===== src/rtl/regfile_wb_arbiter.sv =====
// Writeback arbiter: merges ALU and LSU results onto the single regfile write port.
// Each source has its own small FIFO with a valid/ready handshake. A round-robin
// arbiter drains the FIFOs into a registered write port, so at most one write
// retires per cycle.
module regfile_wb_arbiter #(
  parameter int unsigned DATA_W     = 64,
  parameter int unsigned REG_COUNT  = 32,
  parameter int unsigned FIFO_DEPTH = 2
) (
  input  logic                                  clk,
  input  logic                                  rst,
  input  logic                                  alu_valid,
  output logic                                  alu_ready,
  input  logic [$clog2(REG_COUNT)-1:0]          alu_addr,
  input  logic [DATA_W-1:0]                     alu_data,
  input  logic                                  lsu_valid,
  output logic                                  lsu_ready,
  input  logic [$clog2(REG_COUNT)-1:0]          lsu_addr,
  input  logic [DATA_W-1:0]                     lsu_data,
  output logic                                  wr_en,
  output logic [$clog2(REG_COUNT)-1:0]          wr1_addr,
  output logic [DATA_W-1:0]                     wr1_data,
  output logic [$clog2(2*FIFO_DEPTH+2)-1:0]     pending,
  output logic                                  idle
);

  localparam int unsigned ADDR_W = $clog2(REG_COUNT);
  localparam int unsigned PTR_W  = $clog2(FIFO_DEPTH);
  localparam int unsigned CNT_W  = $clog2(FIFO_DEPTH + 1);
  localparam int unsigned PEND_W = $clog2(2 * FIFO_DEPTH + 2);
  localparam logic [CNT_W-1:0] FULL_CNT = CNT_W'(FIFO_DEPTH);

  typedef enum logic {
    SRC_ALU = 1'b0,
    SRC_LSU = 1'b1
  } src_e;

  // Index 0 is the ALU FIFO, index 1 the LSU FIFO.
  logic [ADDR_W-1:0] addr_mem [2][FIFO_DEPTH];
  logic [DATA_W-1:0] data_mem [2][FIFO_DEPTH];
  logic [PTR_W-1:0]  wptr     [2];
  logic [PTR_W-1:0]  rptr     [2];
  logic [CNT_W-1:0]  count    [2];

  logic [ADDR_W-1:0] in_addr  [2];
  logic [DATA_W-1:0] in_data  [2];
  logic [1:0]        in_valid;
  logic [1:0]        full;
  logic [1:0]        nonempty;
  logic [1:0]        push;
  logic [1:0]        pop;

  src_e              rr_ptr;
  src_e              rr_next;
  logic              sel_idx;
  logic              pop_any;
  logic [ADDR_W-1:0] pop_addr;
  logic [DATA_W-1:0] pop_data;

  // Gather the two source interfaces into indexable form.
  always_comb begin
    in_valid   = {lsu_valid, alu_valid};
    in_addr[0] = alu_addr;
    in_addr[1] = lsu_addr;
    in_data[0] = alu_data;
    in_data[1] = lsu_data;
  end

  // FIFO status; ready depends only on occupancy, so a full FIFO stays not-ready
  // even in a cycle where it is being popped.
  always_comb begin
    full     = '0;
    nonempty = '0;
    push     = '0;
    for (int unsigned s = 0; s < 2; s++) begin
      full[s]     = (count[s] == FULL_CNT);
      nonempty[s] = (count[s] != '0);
      push[s]     = in_valid[s] && !full[s];
    end
  end

  assign alu_ready = !full[0];
  assign lsu_ready = !full[1];

  // Round-robin grant: the pointer only matters, and only advances, when both contend.
  always_comb begin
    rr_next = rr_ptr;
    sel_idx = 1'b0;
    pop     = '0;
    if (&nonempty) begin
      sel_idx = (rr_ptr == SRC_LSU);
      rr_next = (rr_ptr == SRC_ALU) ? SRC_LSU : SRC_ALU;
    end else if (nonempty[1]) begin
      sel_idx = 1'b1;
    end
    pop_any = |nonempty;
    if (pop_any) begin
      if (sel_idx) pop[1] = 1'b1;
      else         pop[0] = 1'b1;
    end
    pop_addr = addr_mem[sel_idx][rptr[sel_idx]];
    pop_data = data_mem[sel_idx][rptr[sel_idx]];
  end

  // FIFO storage; contents need no reset because occupancy gates every read.
  always_ff @(posedge clk) begin
    for (int unsigned s = 0; s < 2; s++) begin
      if (push[s]) begin
        addr_mem[s][wptr[s]] <= in_addr[s];
        data_mem[s][wptr[s]] <= in_data[s];
      end
    end
  end

  // FIFO pointers and occupancy; a simultaneous push and pop leaves count unchanged.
  always_ff @(posedge clk) begin
    for (int unsigned s = 0; s < 2; s++) begin
      if (!rst) begin
        wptr[s]  <= '0;
        rptr[s]  <= '0;
        count[s] <= '0;
      end else begin
        if (push[s]) wptr[s] <= wptr[s] + PTR_W'(1);
        if (pop[s])  rptr[s] <= rptr[s] + PTR_W'(1);
        count[s] <= count[s] + CNT_W'(push[s]) - CNT_W'(pop[s]);
      end
    end
  end

  // Arbiter pointer register.
  always_ff @(posedge clk) begin
    if (!rst) rr_ptr <= SRC_ALU;
    else      rr_ptr <= rr_next;
  end

  // Registered regfile write port; address/data hold when no write retires.
  always_ff @(posedge clk) begin
    if (!rst) begin
      wr_en    <= 1'b0;
      wr1_addr <= '0;
      wr1_data <= '0;
    end else begin
      wr_en <= pop_any;
      if (pop_any) begin
        wr1_addr <= pop_addr;
        wr1_data <= pop_data;
      end
    end
  end

  assign pending = PEND_W'(count[0]) + PEND_W'(count[1]) + PEND_W'(wr_en);
  assign idle    = (pending == '0);

endmodule

===== config.mk =====
export PLATFORM = ihp-sg13g2
export DESIGN_NAME = regfile_wb_arbiter
export DESIGN_NICKNAME = d
export VERILOG_FILES = /design/src/rtl/regfile_wb_arbiter.sv
export SDC_FILE = /design/constraint.sdc
export NUM_CORES = 1
export LEC_CHECK = 0
export BUFFER_PORTS_ARGS = -buffer_cell sg13g2_buf_2
export CAP_MARGIN = 20
export CORE_MARGIN = 24
export CORE_UTILIZATION = 51
export DETAILED_ROUTE_END_ITERATION = 16
export PLACE_DENSITY = 0.74
export SYNTH_ARGS = -nofsm -noshare
export SYNTH_HDL_FRONTEND = slang
export SYNTH_SLANG_ARGS = --single-unit

===== constraint.sdc =====
create_clock -name clk -period 1.43 [get_ports clk]
set_input_delay 0.143 -clock clk [delete_from_list [all_inputs] [get_ports clk]]
set_output_delay 0.143 -clock clk [all_outputs]
set_load 0.005 [all_outputs]

==> metrics.log, run 1 <==
[metrics] pre-CTS setup slack: 0.0515 ns
[metrics] Clock Sinks: 355
[metrics] initial standard-cell utilization of the core: 52.0%
[metrics] Finish-stage setup viols: 0
[metrics] type of the worst min-delay path: in -> reg
[metrics] sort of element at the start of the critical path: register
[metrics] area inside the core boundary: 57600 µm²
[metrics] critical-path maximum fanout: 8
[metrics] Leak Pwr: 1500 nW
[metrics] final clock period utilization by the worst path: 93.5%
[metrics] synthesized instance count: 1207
[metrics] number of buffers between clock root and the deepest sink: 3
[metrics] most used flip-flop cell after synthesis: dfrbpq_1
[metrics] DR iter-0 viols: 457
[metrics] CTS tree: done
[metrics] Seq cells post-synth: 355
[metrics] Crit path largest cell delay: 0.21 ns
[metrics] vias in the first global route: 11.8k
[metrics] I/O pin total: 218
[metrics] total vias in the final route: 10.7k
[metrics] Placer Congestion: 0.540
[metrics] Max transition margin: 84.7%
[metrics] largest net degree at the start of global routing: 9
[metrics] leading cell types by total area after synthesis: dfrbpq_1 (58%), mux2_1 (25%), nor2_1 (3.6%)
[metrics] ANT cells: 0
[metrics] run status: finished clean
[metrics] mapped cell area: 29900 µm²
[metrics] Worst setup EP type: register
[metrics] standard-cell rows: 63
[metrics] final hold viol count: 0
[metrics] pin slew with the least headroom to its limit: 0.385 ns
[metrics] clock latency of the later-clocked register in the worst-skew pair: 0.33 ns
[metrics] sequential share of the synthesized area: 58.1%
[metrics] utilization after layout: 67.1%
[metrics] critical path, cell by cell: buf_1 -> nor4_2 -> buf_1 -> buf_2 -> buf_2 -> nor3_1 -> nor4_2
[metrics] Syn-to-layout area delta: 29.1%
[metrics] area used by multi-input combinational logic: 10800 µm²
[metrics] total of warnings raised by yosys: 1
[metrics] die height: 290 µm
[metrics] count of H-tree levels built during CTS: 3
[metrics] fill cell instance count of the final layout: 2549
[metrics] cell taking the most area after synthesis: dfrbpq_1
[metrics] final-layout worst hold slack: 0.0368 ns
[metrics] CTS root buffer: buf_8
[metrics] pins over their fanout limit: 0
[metrics] Crit path buffers/inverters: 4
[metrics] number of CTS-inserted buffers: 54
[metrics] GR Overflow Total: 0
[metrics] max_cap viols: 0
[metrics] post-route setup slack: 0.0933 ns
[metrics] combined flip-flop and latch cell area: 17400 µm²
[metrics] Required @ worst endpoint: 1.60 ns
[metrics] via density per instance: 5.35
[metrics] antenna-violating nets left: 0
[metrics] fin crit period: 1.34 ns
[metrics] Highest Clock Rate: 0.748 GHz
[metrics] fin. max-slew vios: 0
[metrics] GRT Overall Usage: 8.80%
[metrics] total length of routed wires: 58000 µm
[metrics] die outline area: 84300 µm²
[metrics] family of cells with the greatest summed delay on the critical path: buffers and inverters
[metrics] number of buffer cells added on primary ports: 217
[metrics] initial antenna violation count: 0
[metrics] slowest library cell on the worst path: dfrbpq_1
[metrics] clk slew on worst S/H paths: 0.03 ns
[metrics] post-detailed-placement half-perimeter wirelength: 45000 µm
[metrics] number of detailed-routing iterations run before antenna repair: 4
[metrics] first-pass GRT wire length: 86400 µm
[metrics] # Taps: 0
[metrics] number of different library cells in the post-synthesis netlist: 34
[metrics] DR DRC count: 0
[metrics] mean instance size in the synthesized netlist: 24.8 µm²
[metrics] die boundary width: 290 µm
[metrics] commonest cells after routing, fill and taps aside: mux2_1 (405), dfrbpq_1 (355), tiehi (355)
[metrics] largest clock skew in the final design: 0.0114 ns
[metrics] share of cells above drive strength 1: 19.7%
[metrics] post-route insts no fill: 2004
[metrics] maximum VDD drop: 16.1 mV
[metrics] crit path kind: reg -> reg
[metrics] commonest non-fill, non-tap cell in the layout: mux2_1
[metrics] top-area cell type share of the netlist area: 58.1%
[metrics] Cell Count Post-Placement: 1826
[metrics] arrival time of data at the critical path endpoint: 1.50 ns
[metrics] layout net count: 2144
[metrics] power per standard cell area: 790 nW/µm²
[metrics] post-detailed-route wirelength per cell: 29.0 µm
## per-stage QoR
step	setup TNS [ns]	total power, mW	instance area (µm²)
final	0	30.5	38600
after floorplan	0	20.6	32500
after detailed placement	0	22.2	34300
after global placement	0	22.0	34300
after global routing	-0.00357	31.6	38600
after CTS	0	30.6	37900
## Yosys cell counts, drive strengths merged (2+ instances only)
cell type	instances
dfrbpq	355
inv	3
buf	95
o21ai	5
nand2	8
nand4	4
xnor2	4
nand2b	3
nor2	151
nand3b	2
nor4	70
nor2b	2
nand3	5
mux2	414
or2	2
xor2	3
a21oi	6
nor3	69
a21o	3
## flip-flops by register name (all words and copies together) (netlist names)
signal and count:
wr_en 1, data_mem 256, rr_ptr 1, wr1_addr 5
addr_mem 20, rptr 2, wptr 2, count 4
wr1_data 64
## worst paths after layout
check / startpoint / end / slack [ns] / cells after the start
setup / recovery: count[0][0] / wr1_data[61] / 0.09 / 7
hold / removal: alu_data[46] / data_mem[0][46] / 0.04 / 2
setup reg to reg: count[0][0] / wr1_data[61] / 0.09 / 7
hold reg to reg: wr1_data[36] / wr1_data[36] / 0.31 / 2
## cell families after synthesis
logic type	after synthesis	share of synthesized area (%)
XOR/XNOR	7	0.339
multiplexers	414	25.1
other	1	0.0242
buffers and inverters	98	5.92
AND/OR/NAND/NOR	317	9.96
AO/OA/AOI/OAI	15	0.527
flip-flops	355	58.1
## report_power, final
group	switching, mW	total, mW	internal (mW)
sequential	0.842	17.3	16.4
clock	2.84	8.25	5.41
combinational	2.03	5.03	3.00
## routing by layer
metal	routed length [µm]	GRT usage [%]	vias to the layer above
Metal2	31600	21.5	4794
Metal5	0	0	-
Metal1	-	-	5829
Metal4	749	0.0304	0
Metal3	25700	14.4	100
## final cells by class
class / count / share of cell area [%]
timing repair buffer: 480 / 14.1
inverter: 3 / 0.0470
multi-input combinational: 753 / 27.9
sequential: 355 / 45.0
tie: 355 / 6.67
clock buffer: 58 / 6.30
## what timing repair did
| item | CTS | global route |
|---|---|---|
| hold endpoints to repair | 124 | 58 |
| setup buffers | 0 | 8 |
| hold buffers | 74 | 38 |
| setup endpoints to repair | 0 | 79 |
| resized for setup | 0 | 13 |
(Power assumes the default switching activity.)
==> inputs of run 2 (changes only) <==
--- a/config.mk
+++ b/config.mk
@@ -7,10 +7,12 @@
 export LEC_CHECK = 0
 export BUFFER_PORTS_ARGS = -buffer_cell sg13g2_buf_2
 export CAP_MARGIN = 20
-export CORE_MARGIN = 24
+export CORE_MARGIN = 22
 export CORE_UTILIZATION = 51
 export DETAILED_ROUTE_END_ITERATION = 16
 export PLACE_DENSITY = 0.74
+export REMOVE_ABC_BUFFERS = 1
+export SETUP_SLACK_MARGIN = 0.4
 export SYNTH_ARGS = -nofsm -noshare
 export SYNTH_HDL_FRONTEND = slang
 export SYNTH_SLANG_ARGS = --single-unit
==> metrics.log, run 2 (same netlist as run 1, synthesis figures left out) <==
[metrics] GR Overflow Total: 0
[metrics] Worst setup EP type: register
[metrics] Crit path buffers/inverters: 7
[metrics] area inside the core boundary: 57600 µm²
[metrics] run status: finished clean
[metrics] CTS root buffer: buf_8
[metrics] number of CTS-inserted buffers: 54
[metrics] clk slew on worst S/H paths: 0.03 ns
[metrics] first-pass GRT wire length: 88800 µm
[metrics] critical path's most frequent cell: buf_8
[metrics] sum of internal, switching and leakage power: 32.3 mW
[metrics] Finished Cell Area: 42400 µm²
[metrics] CTS tree: done
[metrics] DR iter-0 viols: 470
[metrics] ANT cells: 0
[metrics] reg2reg start: count[0][1]
[metrics] number of instances on the worst hold path: 2
[metrics] fill cell instance count of the final layout: 2202
[metrics] DR DRC count: 0
[metrics] sort of element at the start of the critical path: register
[metrics] die boundary width: 286 µm
[metrics] launch point of the worst hold path: lsu_data[28]
[metrics] maximum VDD drop: 41.6 mV
[metrics] crit path kind: reg -> reg
[metrics] die outline area: 82000 µm²
[metrics] vias in the first global route: 12.1k
[metrics] commonest non-fill, non-tap cell in the layout: mux2_1
[metrics] # Taps: 0
[metrics] clock latency of the later-clocked register in the worst-skew pair: 0.33 ns
[metrics] GRT Overall Usage: 9.36%
[metrics] via density per instance: 5.34
[metrics] fin crit period: 1.29 ns
[metrics] final-layout worst hold slack: 0.0209 ns
[metrics] die height: 286 µm
[metrics] initial standard-cell utilization of the core: 52.0%
[metrics] placed cell areas: 34300 µm²
[metrics] arrival time of data at the critical path endpoint: 1.48 ns
[metrics] flip-flop count of the largest register after layout: 256
[metrics] antenna-violating nets left: 0
[metrics] family of cells with the greatest summed delay on the critical path: buffers and inverters
[metrics] type of the worst min-delay path: in -> reg
[metrics] slowest library cell on the worst path: dfrbpq_2
[metrics] Syn-to-layout area delta: 41.6%
[metrics] critical path, cell by cell: buf_1 -> buf_8 -> buf_8 -> nand2b_2 -> nand2_2 -> nor2_2 -> buf_2 -> buf_16 -> buf_2 -> buf_8 -> mux2_1
[metrics] total vias in the final route: 11.1k
[metrics] final hold viol count: 0
[metrics] post-detailed-route wirelength per cell: 29.6 µm
[metrics] number of buffer cells added on primary ports: 217
[metrics] largest net degree at the start of global routing: 9
[metrics] Highest Clock Rate: 0.778 GHz
[metrics] Crit path largest cell delay: 0.19 ns
[metrics] initial antenna violation count: 0
[metrics] pin slew with the least headroom to its limit: 0.225 ns
[metrics] number of detailed-routing iterations run before antenna repair: 4
[metrics] final clock period utilization by the worst path: 89.9%
[metrics] Leak Pwr: 1390 nW
[metrics] first element of the critical path: count[0][1]
[metrics] utilization after layout: 73.6%
[metrics] power per standard cell area: 761 nW/µm²
[metrics] number of cells on the worst reg-to-reg path: 11
[metrics] post-detailed-placement half-perimeter wirelength: 44400 µm
[metrics] count of H-tree levels built during CTS: 3
[metrics] critical-path maximum fanout: 8
[metrics] total length of routed wires: 61500 µm
[metrics] I/O pin total: 218
[metrics] logic depth of the worst setup path including buffers: 11
[metrics] Finish-stage setup viols: 0
[metrics] Placer Congestion: 0.534
[metrics] pins over their fanout limit: 0
[metrics] setup repair after global routing missed its margin: yes
[metrics] max_cap viols: 0
[metrics] Clock Sinks: 355
[metrics] fin. max-slew vios: 0
[metrics] standard-cell rows: 63
[metrics] Required @ worst endpoint: 1.63 ns
[metrics] Max transition margin: 91.0%
[metrics] largest clock skew in the final design: 0.0120 ns
[metrics] share of cells above drive strength 1: 29.2%
[metrics] commonest cells after routing, fill and taps aside: mux2_1 (405), tiehi (355), dfrbpq_1 (349)
[metrics] number of buffers between clock root and the deepest sink: 3
[metrics] layout net count: 2216
## run 2: cell count changes in the layout (fill, tap and decap cells not counted), moves of 50 or more
cell           delta
nor2_1           -64
buf_8            +62
buf_16           +58
nor2_2           +64
dlygate4sd3_1    -50
## run 2: power breakdown
group | switching (mW) | internal (mW)
Sequential | 0.902 | 16.4
Combinational | 2.43 | 4.21
Clock | 2.89 | 5.41
## run 2: final cells by class
cell class	count	area [µm²]	area share, %
flip-flops and latches	355	17400	41.0
clock buffers	58	2430	5.74
inverters	3	18.1	0.0428
multi-input cells	753	11300	26.5
repair buffers	552	8720	20.6
tie cells	355	2580	6.08
## run 2: metal layers
layer / global-route usage [%] / part of all wire (%) / wire [µm]
Metal4: 0.00530 / 1.2 / 725
Metal2: 22.6 / 55 / 34000
Metal5: 0 / 0 / 0
Metal3: 15.5 / 44 / 26800
## run 2: through the flow
stage          setup slack [ns]  setup TNS, ns  instances
2_1_floorplan             -1.72        -460.54       1466
3_3_place_gp              0.127              0       1842
3_5_place_dp             0.0943              0       1842
4_1_cts                   0.160              0       1999
5_1_grt                  0.0901              0       2076
6_report                  0.145              0       2076
## run 2: worst paths after layout
check	endpoint	slack, ns
worst max-delay path	data_mem[0][122]	0.14
worst min-delay path	data_mem[1][28]	0.02
worst max register to register	data_mem[0][122]	0.14
worst min register to register	wr1_data[7]	0.30
## run 2: timing repair
action                     in CTS  in global routing
hold buffers                   45                 17
gates resized for setup       301                142
pin swaps                      38                 25
setup endpoints to repair     344                344
setup buffers                  54                 60
hold endpoints to repair       72                 22
cloned                          0                  0
==> inputs of run 3 (changes only) <==
--- a/config.mk
+++ b/config.mk
@@ -7,10 +7,9 @@
 export LEC_CHECK = 0
 export BUFFER_PORTS_ARGS = -buffer_cell sg13g2_buf_2
 export CAP_MARGIN = 20
-export CORE_MARGIN = 22
 export CORE_UTILIZATION = 51
 export DETAILED_ROUTE_END_ITERATION = 16
-export PLACE_DENSITY = 0.74
+export PLACE_DENSITY = 0.84
 export REMOVE_ABC_BUFFERS = 1
 export SETUP_SLACK_MARGIN = 0.4
 export SYNTH_ARGS = -nofsm -noshare
==> metrics.log, run 3 (same netlist as run 1, synthesis figures left out) <==
[metrics] DR DRC count: 0
[metrics] vias in the first global route: 12.3k
[metrics] clk slew on worst S/H paths: 0.03 ns
[metrics] crit path kind: reg -> reg
[metrics] DR iter-0 viols: 744
[metrics] Required @ worst endpoint: 1.64 ns
[metrics] initial standard-cell utilization of the core: 52.0%
[metrics] max_cap viols: 0
[metrics] # Taps: 0
[metrics] largest clock skew in the final design: 0.0167 ns
[metrics] fin crit period: 1.32 ns
[metrics] clock latency of the later-clocked register in the worst-skew pair: 0.33 ns
[metrics] number of CTS-inserted buffers: 54
[metrics] number of buffers between clock root and the deepest sink: 3
[metrics] post-detailed-placement half-perimeter wirelength: 44100 µm
[metrics] critical path, cell by cell: buf_2 -> nand2b_2 -> nand2_2 -> buf_1 -> buf_2 -> buf_2 -> buf_2 -> buf_1 -> buf_2 -> buf_1 -> buf_2 -> xor2_1 -> nor2_1
[metrics] GR Overflow Total: 0
[metrics] number of buffer cells added on primary ports: 217
[metrics] Placer Congestion: 0.516
[metrics] utilization after layout: 76.2%
[metrics] run status: finished clean
[metrics] Crit path largest cell delay: 0.20 ns
[metrics] total vias in the final route: 12.3k
[metrics] number of detailed-routing iterations run before antenna repair: 5
[metrics] first-pass GRT wire length: 92800 µm
[metrics] Worst setup EP type: register
[metrics] arrival time of data at the critical path endpoint: 1.53 ns
[metrics] die boundary width: 277 µm
[metrics] post-detailed-route wirelength per cell: 34.5 µm
[metrics] slowest library cell on the worst path: dfrbpq_2
[metrics] commonest non-fill, non-tap cell in the layout: mux2_1
[metrics] Highest Clock Rate: 0.757 GHz
[metrics] share of cells above drive strength 1: 33.7%
[metrics] area inside the core boundary: 57600 µm²
[metrics] GRT Overall Usage: 10.3%
[metrics] total length of routed wires: 71800 µm
[metrics] final-layout worst hold slack: 0.0250 ns
[metrics] Clock Sinks: 355
[metrics] flip-flop count of the largest register after layout: 256
[metrics] pin slew with the least headroom to its limit: 0.270 ns
[metrics] ANT cells: 0
[metrics] via density per instance: 5.90
[metrics] final hold viol count: 0
[metrics] critical path's most frequent cell: buf_2
[metrics] count of H-tree levels built during CTS: 3
[metrics] type of the worst min-delay path: in -> reg
[metrics] setup repair after global routing missed its margin: yes
[metrics] Max transition margin: 89.2%
[metrics] Finish-stage setup viols: 0
[metrics] Syn-to-layout area delta: 46.7%
[metrics] commonest cells after routing, fill and taps aside: mux2_1 (405), tiehi (355), dfrbpq_1 (348)
[metrics] layout net count: 2223
[metrics] I/O pin total: 218
[metrics] sort of element at the start of the critical path: register
[metrics] largest net degree at the start of global routing: 9
[metrics] final clock period utilization by the worst path: 92.4%
[metrics] Leak Pwr: 1370 nW
[metrics] initial antenna violation count: 0
[metrics] die height: 277 µm
[metrics] critical-path maximum fanout: 5
[metrics] standard-cell rows: 63
[metrics] antenna-violating nets left: 0
[metrics] CTS tree: done
[metrics] maximum VDD drop: 10.3 mV
[metrics] fin. max-slew vios: 0
[metrics] pins over their fanout limit: 0
[metrics] die outline area: 76900 µm²
[metrics] power per standard cell area: 756 nW/µm²
[metrics] CTS root buffer: buf_8
run 3: cell types whose count changed in the layout (fill, tap and decap cells not counted), moves of 3 or more:
cell | before | now
nor3_2 | 21 | 51
buf_8 | 94 | 77
buf_16 | 107 | 132
nor2_2 | 66 | 87
nor3_1 | 48 | 18
nor2_1 | 85 | 64
buf_4 | 13 | 10
buf_2 | 253 | 256
nor4_2 | 29 | 64
dlygate4sd3_1 | 62 | 76
nor4_1 | 41 | 6
buf_1 | 81 | 66
run 3: worst paths after layout:
kind	start	end	slack [ns]	cells past startpoint
setup reg to reg	count[1][1]	wptr[1]	0.11	13
hold reg to reg	addr_mem[0][3]	addr_mem[0][3]	0.31	1
hold / removal	alu_addr[3]	addr_mem[0][3]	0.03	2
setup / recovery	count[1][1]	wptr[1]	0.11	13
run 3: cell type report:
cell class / count / area (µm²)
Sequential cell: 355 / 17400
Fill cell: 1874 / 13700
Multi-Input combinational cell: 753 / 11900
Timing Repair Buffer: 559 / 9560
Tie cell: 355 / 2580
Clock buffer: 58 / 2430
Inverter: 3 / 18.1
run 3: per-layer routing:
layer   GRT usage [%]  up-vias  wire [µm]
Metal3           16.0      386      28600
Metal5              0        -          2
Metal4          0.263        2       2870
Metal2           26.1     5888      40300
Metal1              -     6017          -
run 3: through the flow:
stage	instances	worst slack (ns)	power [mW]	area, µm²	setup TNS (ns)
final	2083	0.109	33.2	43900	0
after global routing	2083	0.0354	34.2	43900	0
after floorplan	1466	-1.72	20.6	30800	-460.54
after CTS	1997	0.209	31.4	39700	0
after detailed placement	1831	0.0239	22.1	34200	0
after global placement	1830	0.155	21.9	34100	0
run 3: worst max-delay path: cells and delay by family, from the launching register on:
kind          cells  cell delay (ns)
buf+inv           9             0.70
flops             1             0.20
simple gates      3             0.19
xor+xnor          1             0.11
run 3: what timing repair did:
action | 4_1_cts | 5_1_grt
setup buffers | 65 | 53
endpoints found under the setup margin | 340 | 344
pin swaps | 56 | 100
endpoints found under the hold margin | 59 | 42
gates resized for setup | 229 | 330
cloned | 0 | 0
hold buffers | 43 | 33
run 3: power by group:
part	total [mW]	switching, mW	internal (mW)
Clock	8.37	2.96	5.41
Sequential	17.4	0.990	16.4
Combinational	7.43	2.88	4.55
Total	33.2	6.83	26.4
